$ cat src/rtl/rotation_engine.sv
`default_nettype none
// ============================================================================
// Module      : rotation_engine
// Description : Iterative CORDIC-style vector rotator. A small buffer holds
//               NUM_STEP sign words (NUM_SIGN direction bits each). Every
//               accepted (X,Y) vector is rotated through NUM_SIGN*NUM_STEP
//               shift-add micro-rotations, two per clock. No gain correction.
// Ports       : clk, rst           - clock, asynchronous active-high reset
//               sign_valid/sign_d  - sign word write strobe and data
//               sign_clr           - empties the sign buffer (IDLE only)
//               sign_full          - all NUM_STEP sign words loaded
//               in_valid/in_ready  - input vector handshake, in_X/in_Y data
//               out_valid/out_ready- result handshake, out_X/out_Y data
// Revision    : 1.0 - initial release
// ============================================================================
module rotation_engine #(
  parameter int DATA_LENGTH = 13,
  parameter int ITER_IDX    = 3,
  parameter int NUM_SIGN    = 2,
  parameter int NUM_STEP    = 4
) (
  input  logic                   clk,
  input  logic                   rst,
  input  logic                   sign_valid,
  input  logic [NUM_SIGN-1:0]    sign_d,
  input  logic                   sign_clr,
  output logic                   sign_full,
  input  logic                   in_valid,
  output logic                   in_ready,
  input  logic [DATA_LENGTH-1:0] in_X,
  input  logic [DATA_LENGTH-1:0] in_Y,
  output logic                   out_valid,
  input  logic                   out_ready,
  output logic [DATA_LENGTH-1:0] out_X,
  output logic [DATA_LENGTH-1:0] out_Y
);

  localparam int c_STEP_W = (NUM_STEP > 1) ? $clog2(NUM_STEP) : 1;
  // Pointer must reach NUM_STEP itself so "full" is representable.
  localparam int c_PTR_W  = $clog2(NUM_STEP + 1);
  localparam logic [c_PTR_W-1:0]  c_FULL = c_PTR_W'(NUM_STEP);
  localparam logic [c_STEP_W-1:0] c_LAST = c_STEP_W'(NUM_STEP - 1);

  typedef enum logic [1:0] {
    S_IDLE = 2'd0,
    S_ROT  = 2'd1,
    S_DONE = 2'd2
  } state_t;

  state_t                         r_state;
  state_t                         w_next;
  logic [NUM_SIGN-1:0]            r_sign [NUM_STEP];
  logic [c_PTR_W-1:0]             r_wptr;
  logic [c_STEP_W-1:0]            r_step;
  logic signed [DATA_LENGTH-1:0]  r_x;
  logic signed [DATA_LENGTH-1:0]  r_y;
  logic [DATA_LENGTH-1:0]         r_out_x;
  logic [DATA_LENGTH-1:0]         r_out_y;

  logic                           w_full;
  logic                           w_accept;
  logic                           w_last;
  logic [NUM_SIGN-1:0]            w_d;
  logic [ITER_IDX-1:0]            w_i0;
  logic [ITER_IDX-1:0]            w_i1;
  logic signed [DATA_LENGTH-1:0]  w_x1;
  logic signed [DATA_LENGTH-1:0]  w_y1;
  logic signed [DATA_LENGTH-1:0]  w_x2;
  logic signed [DATA_LENGTH-1:0]  w_y2;

  assign w_full    = (r_wptr == c_FULL);
  assign sign_full = w_full;
  assign in_ready  = (r_state == S_IDLE) & w_full;
  assign w_accept  = in_valid & in_ready;
  assign w_last    = (r_step == c_LAST);
  assign out_valid = (r_state == S_DONE);
  assign out_X     = r_out_x;
  assign out_Y     = r_out_y;

  // Two micro-rotations per cycle: iteration 2*step, then 2*step+1 chained
  // on its result. Each uses the pre-update X and Y on both right-hand sides.
  always_comb begin
    w_d  = r_sign[r_step];
    w_i0 = ITER_IDX'({r_step, 1'b0});
    w_i1 = ITER_IDX'({r_step, 1'b1});
    if (w_d[0]) begin
      w_x1 = r_x + (r_y >>> w_i0);
      w_y1 = r_y - (r_x >>> w_i0);
    end else begin
      w_x1 = r_x - (r_y >>> w_i0);
      w_y1 = r_y + (r_x >>> w_i0);
    end
    if (w_d[1]) begin
      w_x2 = w_x1 + (w_y1 >>> w_i1);
      w_y2 = w_y1 - (w_x1 >>> w_i1);
    end else begin
      w_x2 = w_x1 - (w_y1 >>> w_i1);
      w_y2 = w_y1 + (w_x1 >>> w_i1);
    end
  end

  always_ff @(posedge clk or posedge rst) begin
    if (rst) begin
      r_state <= S_IDLE;
    end else begin
      r_state <= w_next;
    end
  end

  always_comb begin
    w_next = r_state;
    case (r_state)
      S_IDLE:  if (w_accept)  w_next = S_ROT;
      S_ROT:   if (w_last)    w_next = S_DONE;
      S_DONE:  if (out_ready) w_next = S_IDLE;
      default: w_next = S_IDLE;
    endcase
  end

  // Sign buffer: clear wins over a same-cycle write; writes stop at full.
  always_ff @(posedge clk or posedge rst) begin
    if (rst) begin
      r_wptr <= '0;
      for (int k = 0; k < NUM_STEP; k++) begin
        r_sign[k] <= '0;
      end
    end else if ((r_state == S_IDLE) && sign_clr) begin
      r_wptr <= '0;
    end else if (sign_valid && !w_full) begin
      r_sign[r_wptr[c_STEP_W-1:0]] <= sign_d;
      r_wptr                       <= r_wptr + 1'b1;
    end
  end

  always_ff @(posedge clk or posedge rst) begin
    if (rst) begin
      r_step  <= '0;
      r_x     <= '0;
      r_y     <= '0;
      r_out_x <= '0;
      r_out_y <= '0;
    end else begin
      if ((r_state == S_IDLE) && w_accept) begin
        r_x    <= in_X;
        r_y    <= in_Y;
        r_step <= '0;
      end else if (r_state == S_ROT) begin
        r_x    <= w_x2;
        r_y    <= w_y2;
        r_step <= w_last ? '0 : r_step + 1'b1;
        if (w_last) begin
          r_out_x <= w_x2;
          r_out_y <= w_y2;
        end
      end
    end
  end

endmodule
`default_nettype wire

$ cat config.mk
export PLATFORM = ihp-sg13g2
export DESIGN_NAME = rotation_engine
export DESIGN_NICKNAME = d
export VERILOG_FILES = /design/src/rtl/rotation_engine.sv
export SDC_FILE = /design/constraint.sdc
export NUM_CORES = 1
export LEC_CHECK = 0
export BUFFER_PORTS_ARGS = -buffer_cell sg13g2_buf_2
export CAP_MARGIN = 30
export CORE_UTILIZATION = 58
export CTS_CLUSTER_DIAMETER = 120
export DETAILED_ROUTE_END_ITERATION = 10
export PLACE_DENSITY = 0.77
export RECOVER_POWER = 25
export SETUP_SLACK_MARGIN = 0.1
export SLEW_MARGIN = 20
export SYNTH_ARGS = -nofsm -noshare
export SYNTH_HDL_FRONTEND = slang
export SYNTH_SLANG_ARGS = --single-unit
$ cat constraint.sdc
create_clock -name clk -period 4.1 [get_ports clk]
set_input_delay 0 -clock clk [delete_from_list [all_inputs] [get_ports clk]]
set_output_delay 0 -clock clk [all_outputs]
set_load 0.02 [all_outputs]
==> out/summary.txt, run 1 <==
outcome -> finished with violations
failing checks -> fanout limit, setup timing
die span in y -> 201 microns
crit-path max FO -> 7
Worst Skew -> 7.14 ps
CP peak stage delay -> 280 ps
Syn Nets -> 1290
Least-Margin Pin Slew -> 363 ps
most frequent cells in the layout -> buf_1 (351), nand2_1 (122), nor2_1 (110)
largest family of logic cells by synthesized area -> simple AND/OR/NAND/NOR gates
DRT Wirelength -> 46400 microns
Core ar. -> 27000 sq um
maxcap violations -> 0
initial detailed-routing violation count -> 1029
Setup CP Type -> reg2reg
clock latency on the worst-skew pair -> 300 ps
commonest non-fill, non-tap cell in the layout -> buf_1
post-layout min period -> 4420 ps
DRC viols -> 0
Vias/cell -> 6.90
Core Rows -> 43
CTS root buffer -> buf_8
xor/xnor cell area share of the yosys netlist -> 0.113
Synth Warn # -> 1
Hold Path Class -> in2async
max-fanout violation count -> 1
CTS buffer count -> 17
Fin Setup TNS -> -3460 ps
Crit-path slowest cell -> mux4_1
largest net degree at the start of global routing -> 17
Synth area leader -> dfrbpq_1
share of cells above drive strength 1 -> 0.119
clk sink count -> 67
post-synthesis cell count -> 1256
simple-gate share of the synthesized area -> 0.293
routed vias -> 11500
final number of setup-violating endpoints -> 18
area fraction in compound gates after synthesis -> 0.193
placed insts -> 1507
area grow syn2layout -> 26.3%
CTS tree -> done
critical path's top delay family -> buffers and inverters
Die Width -> 201 microns
initial antenna violation count -> 0
Hold Vio Cnt, Final -> 0
Total Routing Usage GR -> 0.147
synthesized cell area -> 16100 sq um
placer congestion estimate -> 0.544
I/O pin cnt -> 63
number of global-route vias before repair -> 10500
DPL Wire Length -> 33200 microns
register area share after synthesis -> 0.204
worst path required time -> 4270 ps
Starting Density -> 0.595
Rel. slew slack -> 0.855
H-tree depth -> 4
Clock transition at path regs -> 30 ps
first-pass GRT wire length -> 69400 microns
die area -> 40600 sq um
CP Data Arrival Time -> 4590 ps
Netlist cell types -> 34
CP dominant cell by count -> buf_1
startpoint types -> flop
RSZ-0062 raised after global routing -> true
count of input and output buffers -> 62
Achievable Freq -> 0.226 GHz
DR pass1 iterations -> 5
grt ovf -> 0
Critical Path End Type -> flop
Longest Clk Path Bufs -> 2
Buf+Inv Stages, Crit Path -> 19
Final Cycle Share -> 1.08
largest cells by area after synthesis -> dfrbpq_1 (20%), xnor2_1 (8.4%), mux2_1 (6.1%), nand2_1 (5.7%), o21ai_1 (5.6%)
non-filler instance count after layout -> 1668
final slew viol count -> 0
WL Metal2 -> 20700 microns
diodes inserted -> 0
dominant synthesized flop cell -> dfrbpq_1
Syn Area/Cell -> 12.8 sq um
Routed Antenna Nets -> 0
tap cells -> 0
Metal4 WL post-DR -> 6560 microns
per-cell routed wire length -> 27.8 microns
synthesized flop and latch total -> 67
Layout Nets -> 1691
WL Metal3 -> 18800 microns
fraction of synthesized area in multiplexers -> 0.108
post-synth top area share -> 0.204
crit path setup slack, layout -> -316 ps
r2r setup slk -> -320 ps
pre-CTS WS -> -193 ps
registers in the layout (all words and copies together), names as in the netlist:
| signal | count |
|---|---|
| r_y | 13 |
| out_Y | 13 |
| out_X | 13 |
| r_wptr | 3 |
| r_x | 13 |
| r_state | 2 |
| r_step | 2 |
| r_sign | 8 |
layer usage:
layer | track usage | part of all wire | vias to the layer above
Metal1 | - | - | 5316
Metal2 | 0.367 | 0.45 | 5269
Metal3 | 0.216 | 0.41 | 874
Metal4 | 0.0251 | 0.14 | 47
Metal5 | 0 | 0.0063 | -
worst reg2reg max path: cells and delay by family, from the launching register on:
kind	cells	stage delay, ps
buffers and inverters	19	1650
and+or+nand+nor	8	1170
AOI/OAI and AO/OA	4	500
xor gates and xnor gates	4	460
muxes	1	280
DFF	1	230
through the flow:
step / utilization / instance area, sq um / hold slack (ps)
global placement: 0.662 / 17900 / 183
detailed placement: 0.662 / 17900 / 186
finish: 0.752 / 20300 / 4.76
floorplan: - / 16100 / 95.6
CTS: 0.734 / 19800 / 3.81
global route: 0.752 / 20300 / 17.2
repair_timing:
item,CTS,global route
endpoints found under the hold margin,37,0
pin swaps,40,41
setup buffers,67,34
gates resized for setup,33,53
hold buffers,30,0
setup endpoints to repair,22,29
final timing paths:
path                             end  cells past startpoint  startpoint
max in group asynchronous  r_sign[3]                      6         rst
hold reg to reg             out_Y[6]                      2    out_Y[6]
hold / removal             out_X[10]                      2         rst
min in group clk             r_x[11]                      4    in_X[11]
setup reg to reg           out_X[12]                     36   r_step[1]
setup / recovery           out_X[12]                     36   r_step[1]
cells in the mapped netlist (20+ instances only):
master and number:
nand3_1 53, xor2_1 32, nor3_1 37, nand2b_1 27, dfrbpq_1 67, xnor2_1 93
or2_1 20, o21ai_1 100, and2_1 35, inv_1 37, a22oi_1 49, a21o_1 35
buf_1 75, nor2_1 117, mux2_1 54, a221oi_1 28, nand4_1 25, nand2_1 126
buf_2 35, mux4_1 20, a21oi_1 79
logic make-up after synthesis:
kind of cell | after synthesis
AOI/OAI and AO/OA | 298
xor gates and xnor gates | 125
buffers and inverters | 164
DFF | 67
muxes | 74
and+or+nand+nor | 528
area by class of cell:
cell class	count	area, sq um
Timing Repair Buffer	509	4430
Inverter	37	201
Multi-Input combinational cell	1025	11600
Fill cell	1207	6690
Clock buffer	17	749
Clock inverter	13	70.8
Sequential cell	67	3290
Power of run 1 is left out: the tool's default activity adds up to more than one toggle a clock period on the data nets, which glitch-free logic cannot reach.
==> run 2: changes to the inputs <==
--- a/config.mk
+++ b/config.mk
@@ -5,7 +5,7 @@
 export SDC_FILE = /design/constraint.sdc
 export NUM_CORES = 1
 export LEC_CHECK = 0
-export BUFFER_PORTS_ARGS = -buffer_cell sg13g2_buf_2
+export BUFFER_PORTS_ARGS = -buffer_cell sg13g2_buf_1
 export CAP_MARGIN = 30
 export CORE_UTILIZATION = 58
 export CTS_CLUSTER_DIAMETER = 120
==> run 2 against run 1 <==
- the run still ends with fanout limit, setup timing unresolved
- flip-flop and latch count stayed put
- global-route usage fell by 0.41 points
- final area fell by 0.72%
- hold slack improved by 39 ps
- sequential share of layout area is 0.090 points higher
- first-iteration DRC count up 17%
- clock-buffer cell count unchanged
- non-clock buffer count shrank 19
- via count fell by 1.3%
- die area did not move
- critical path type unchanged
- highest routed layer unchanged
==> out/summary.txt, run 2 (same netlist as run 1, synthesis figures left out) <==
R2R cell count -> 28 (-22%)
initial antenna violation count -> 0 (unchanged)
Vias/cell -> 6.88 (-0.20%)
WHS Endpoint -> r_x[11]
r2r setup slk -> -120 ps (+190 ps)
Crit-path slowest cell -> or4_1
final core utilization -> 0.747 (-0.00538)
area grow syn2layout -> 25.4%
CP peak stage delay -> 280 ps (about the same)
area taken by multi-input logic gates -> 11600 sq um (+0.63%)
CP dominant cell by count -> buf_2
Worst Skew -> 7.38 ps (+0.239 ps)
Starting Density -> 0.595 (unchanged)
Rel. slew slack -> 0.795 (-0.0604)
H-tree depth -> 4 (unchanged)
max-fanout violation count -> 1 (unchanged)
Setup crit start -> r_step[0]
commonest non-fill, non-tap cell in the layout -> buf_1
die area -> 40600 sq um (unchanged)
failing checks -> fanout limit, setup timing
I/O pin cnt -> 63 (unchanged)
initial detailed-routing violation count -> 1200 (+17%)
Core Rows -> 43 (unchanged)
CTS root buffer -> buf_8
Hold Path Class -> in2reg
die span in y -> 201 microns (unchanged)
worst path required time -> 4270 ps (about the same)
Setup CP Type -> reg2reg
maxcap violations -> 0 (unchanged)
Least-Margin Pin Slew -> 515 ps (+152 ps)
hold depth -> 4
DRT Wirelength -> 45400 microns (-2.2%)
DRC viols -> 0 (unchanged)
crit-path max FO -> 8 (+1)
placer congestion estimate -> 0.552 (+1.5%)
Longest Clk Path Bufs -> 2 (unchanged)
outcome -> finished with violations
clk sink count -> 67 (unchanged)
startpoint types -> flop
CTS tree -> done
HP Start -> in_X[11]
Buf+Inv Stages, Crit Path -> 9 (-10)
Hold Vio Cnt, Final -> 0 (unchanged)
RSZ-0062 raised after global routing -> true
largest net degree at the start of global routing -> 17 (unchanged)
grt ovf -> 0 (unchanged)
crit path setup slack, layout -> -123 ps (+193 ps)
DR pass1 iterations -> 5 (unchanged)
diodes inserted -> 0 (unchanged)
tap cells -> 0 (unchanged)
pre-CTS WS -> -251 ps (-57.2 ps)
per-cell routed wire length -> 27.5 microns (-1.0%)
first-pass GRT wire length -> 67700 microns (-2.4%)
critical path's top delay family -> simple AND/OR/NAND/NOR gates
CP Depth -> 28 (-22%)
Achievable Freq -> 0.237 GHz (+4.6%)
count of input and output buffers -> 62 (unchanged)
CP Data Arrival Time -> 4400 ps (-190 ps)
Die Width -> 201 microns (unchanged)
Hold WS -> 43.5 ps (+38.8 ps)
Reg area -> 3290 sq um (-0.17%)
share of cells above drive strength 1 -> 0.0970 (-0.0223)
Total Routing Usage GR -> 0.143 (-0.00407)
Critical Path End Type -> flop
CTS buffer count -> 17 (unchanged)
clock latency on the worst-skew pair -> 300 ps (about the same)
routed vias -> 11400 (-1.3%)
DPL Wire Length -> 32900 microns (-0.79%)
Critical R2R Capture -> r_y[9]
Layout Nets -> 1672 (-1.1%)
final slew viol count -> 0 (unchanged)
Filler cells -> 1200 (-0.58%)
Final Cycle Share -> 1.03 (-0.0471)
number of global-route vias before repair -> 10200 (-2.5%)
Clock transition at path regs -> 30 ps (about the same)
most frequent cells in the layout -> buf_1 (379), nand2_1 (120), nor2_1 (107)
post-layout min period -> 4220 ps (-193 ps)
FF-to-FF Start -> r_step[0]
final number of setup-violating endpoints -> 13 (-5)
Core ar. -> 27000 sq um (unchanged)
Routed Antenna Nets -> 0 (unchanged)
==> run 2: final cells by class <==
cell class	instances	area share
Multi-Input combinational cell	1025	0.577
Timing Repair Buffer	490	0.209
Sequential cell	67	0.163
Clock buffer	17	0.0372
Inverter	37	0.0101
Clock inverter	13	0.00351
==> run 2: per-stage QoR <==
stage	cells	setup TNS [ps]	instance area (sq um)
3_5_place_dp	1471	-1900	17500
3_3_place_gp	1471	-649	17500
5_1_grt	1649	-6050	20200
6_report	1649	-1080	20200
4_1_cts	1590	0	19500
2_1_floorplan	1256	0	16100
==> run 2: routing by layer <==
metal	wire length [microns]	GRT usage	part of all wire	vias to the layer above
Metal5	257	0	0.0057	-
Metal2	20800	0.360	0.46	5167
Metal4	5570	0.0154	0.12	41
Metal3	18800	0.215	0.41	865
Metal1	-	-	-	5279
==> run 2: worst register-to-register path: cells and delay by family (launching register included) <==
family          cells  stage delay, ps
flops               1             210
compound gates      5             610
buf+inv             9            1000
simple gates       10            1570
mux                 1             270
xor+xnor            3             450
==> run 2: worst max path at each step <==
stage | end | slack [ps]
2_1_floorplan | r_x[12] | 140
3_3_place_gp | r_y[12] | -130
3_5_place_dp | r_y[12] | -250
4_1_cts | r_x[12] | 50
5_1_grt | r_x[12] | -360
6_report | r_y[9] | -120
==> run 2: what timing repair did <==
action                                  4_1_cts  5_1_grt
endpoints found under the setup margin       22       31
hold endpoints to repair                     41        0
pin swaps                                    51       75
setup buffers                                58       59
hold buffers                                 31        0
gates resized for setup                      46       56
gates cloned                                  0        0
Power of run 2 is left out for the same reason.
==> run 3: changes to the inputs <==
--- a/config.mk
+++ b/config.mk
@@ -5,14 +5,17 @@
 export SDC_FILE = /design/constraint.sdc
 export NUM_CORES = 1
 export LEC_CHECK = 0
+export ABC_AREA = 1
 export BUFFER_PORTS_ARGS = -buffer_cell sg13g2_buf_1
 export CAP_MARGIN = 30
-export CORE_UTILIZATION = 58
+export CORE_UTILIZATION = 56
+export CTS_BUF_LIST = sg13g2_buf_16
 export CTS_CLUSTER_DIAMETER = 120
 export DETAILED_ROUTE_END_ITERATION = 10
-export PLACE_DENSITY = 0.77
+export PLACE_DENSITY = 0.76
 export RECOVER_POWER = 25
 export SETUP_SLACK_MARGIN = 0.1
+export SKIP_CTS_REPAIR_TIMING = 1
 export SLEW_MARGIN = 20
 export SYNTH_ARGS = -nofsm -noshare
 export SYNTH_HDL_FRONTEND = slang
==> run 3 against run 2 <==
- the run ends with hold timing, fanout limit unresolved
- routed wire length is 36% lower
- hold slack got worse by 47 ps
- register-to-register slack gained 350 ps
- critical endpoint is now r_y[11]
==> out/summary.txt, run 3 <==
CP peak stage delay -> 210 ps (-70 ps)
per-cell routed wire length -> 23.2 microns (-16%)
dpl cell area -> 12600 sq um (-28%)
Routed Antenna Nets -> 0 (unchanged)
DRC viols -> 0 (unchanged)
post-synthesis cell count -> 1032 (-18%)
outcome -> finished with violations
DPL Wire Length -> 22500 microns (-32%)
Longest Clk Path Bufs -> 2 (unchanged)
CTS buffer count -> 17 (unchanged)
clk sink count -> 67 (unchanged)
DRT Wirelength -> 28900 microns (-36%)
placed insts -> 1130 (-23%)
crit-path max FO -> 8 (unchanged)
Layout Nets -> 1266 (-24%)
R2R cell count -> 39 (+39%)
CTS tree -> done
count of input and output buffers -> 62 (unchanged)
placer congestion estimate -> 0.513 (-7.1%)
H-tree depth -> 4 (unchanged)
commonest non-fill, non-tap cell in the layout -> nand2_1
Synth Warn # -> 1 (unchanged)
die span in y -> 182 microns (-9.8%)
FF-to-FF Start -> r_step[0]
initial detailed-routing violation count -> 537 (-55%)
share of cells above drive strength 1 -> 0.145 (+0.0478)
I/O pin cnt -> 63 (unchanged)
routed vias -> 7374 (-35%)
grt ovf -> 0 (unchanged)
maxcap violations -> 0 (unchanged)
Crit-path slowest cell -> dfrbpq_2
synthesized flop and latch total -> 67 (unchanged)
dominant synthesized flop cell -> dfrbpq_1
clock latency on the worst-skew pair -> 220 ps (-80 ps)
post-layout min period -> 3880 ps (-348 ps)
Clock transition at path regs -> 30 ps (about the same)
Final Cycle Share -> 0.945 (-0.0848)
largest net degree at the start of global routing -> 17 (unchanged)
synthesized cell area -> 12100 sq um (-25%)
Hold Vio Cnt, Final -> 5 (+5)
area taken by multi-input logic gates -> 7910 sq um (-32%)
Worst Skew -> 15.4 ps (+8.04 ps)
startpoint types -> flop
first-pass GRT wire length -> 43100 microns (-36%)
Setup crit start -> r_step[0]
DR pass1 iterations -> 4 (-1)
count leader, synth -> nand2_1
HP Start -> in_X[9]
post-synth top area share -> 0.272 (+0.0681)
Hold WS -> -3.25 ps (-46.8 ps)
max-fanout violation count -> 1 (unchanged)
register area share after synthesis -> 0.272 (+0.0681)
tap cells -> 0 (unchanged)
Setup CP Type -> reg2reg
CTS root buffer -> buf_16
Netlist cell types -> 31 (-8.8%)
Synth area leader -> dfrbpq_1
final number of setup-violating endpoints -> 0 (-13)
Final Cell Area -> 14500 sq um (-28%)
initial antenna violation count -> 0 (unchanged)
Vias/cell -> 5.93 (-14%)
Commonest cells post-synth -> nand2_1 (234), nand3_1 (114), inv_1 (94)
worst path required time -> 4190 ps (-80 ps)
CP dominant cell by count -> nand2_2
area grow syn2layout -> 20.1%
CP Data Arrival Time -> 3960 ps (-440 ps)
Total Routing Usage GR -> 0.112 (-0.0310)
largest cells by area after synthesis -> dfrbpq_1 (27%), nand2_1 (14%), nand3_1 (8.6%), xnor2_1 (6.7%), o21ai_1 (5.0%)
hold depth -> 3 (-1)
die area -> 33000 sq um (-19%)
Hold Path Class -> in2reg
Reg area -> 3290 sq um (about the same)
failing checks -> hold timing, fanout limit
number of global-route vias before repair -> 6894 (-33%)
non-filler instance count after layout -> 1243 (-25%)
Core Rows -> 38 (-12%)
Least-Margin Pin Slew -> 323 ps (-192 ps)
Achievable Freq -> 0.258 GHz (+9.0%)
RSZ-0062 raised after global routing -> true
Syn Nets -> 1066 (-17%)
Rel. slew slack -> 0.871 (+0.0766)
Core ar. -> 21000 sq um (-22%)
most frequent cells in the layout -> nand2_1 (204), buf_1 (191), nand3_1 (114)
diodes inserted -> 0 (unchanged)
Die Width -> 182 microns (-9.8%)
Starting Density -> 0.573 (-0.0222)
Syn Area/Cell -> 11.7 sq um (-8.7%)
Filler cells -> 1075 (-10%)
Fin Setup TNS -> 0 ps (+1080 ps)
Critical Path End Type -> flop
final slew viol count -> 0 (unchanged)
==> run 3: cell count changes after synthesis, moves of 26 or more <==
cell	previous run	this run
nand3_1	53	114
nand2_1	126	234
nand2_2	0	49
mux2_1	54	0
a21o_1	35	9
nor2_1	117	61
buf_2	35	4
a221oi_1	28	0
nor3_1	37	5
buf_1	75	22
and2_1	35	8
inv_1	37	94
o21ai_1	100	66
xnor2_1	93	56
==> run 3: worst paths after layout <==
path	to	slack (ps)
setup reg to reg	r_y[11]	220
setup / recovery	r_y[11]	220
hold / removal	r_x[9]	-3
max in group asynchronous	r_sign[2]	3310
hold reg to reg	r_wptr[2]	290
min in group asynchronous	r_wptr[0]	80
==> run 3: area by class of cell <==
cell class | count | share of cell area
clock buffers | 17 | 0.0533
flip-flops and latches | 67 | 0.227
repair buffers | 217 | 0.127
multi-input cells | 825 | 0.546
clock inverters | 13 | 0.00489
inverters | 104 | 0.0420
==> run 3: kinds of logic after synthesis <==
logic type,synth area share
simple gates,0.395
flops,0.272
buf+inv,0.0897
xor+xnor,0.0951
compound gates,0.148
==> run 3: critical path: cells and delay by family (launching register included) <==
kind	cells	cell delay, ps
AO/OA/AOI/OAI	2	250
XOR/XNOR	1	160
buffers and inverters	3	280
flip-flops	1	210
AND/OR/NAND/NOR	33	2860
==> run 3: metrics by stage <==
step | hold slack (ps) | setup WS, ps | utilization
floorplan | 109 | 778 | -
global placement | 188 | 189 | 0.598
detailed placement | 186 | 107 | 0.598
CTS | -46.5 | 45.4 | 0.638
global route | 0.722 | -158 | 0.689
finish | -3.25 | 225 | 0.689
==> run 3: layer usage <==
metal	vias up	wire length [microns]	global-route usage
Metal4	3	1580	0.00299
Metal3	277	13500	0.192
Metal1	3800	-	-
Metal5	-	32	0
Metal2	3294	13700	0.262
Power of run 3 is left out for the same reason.
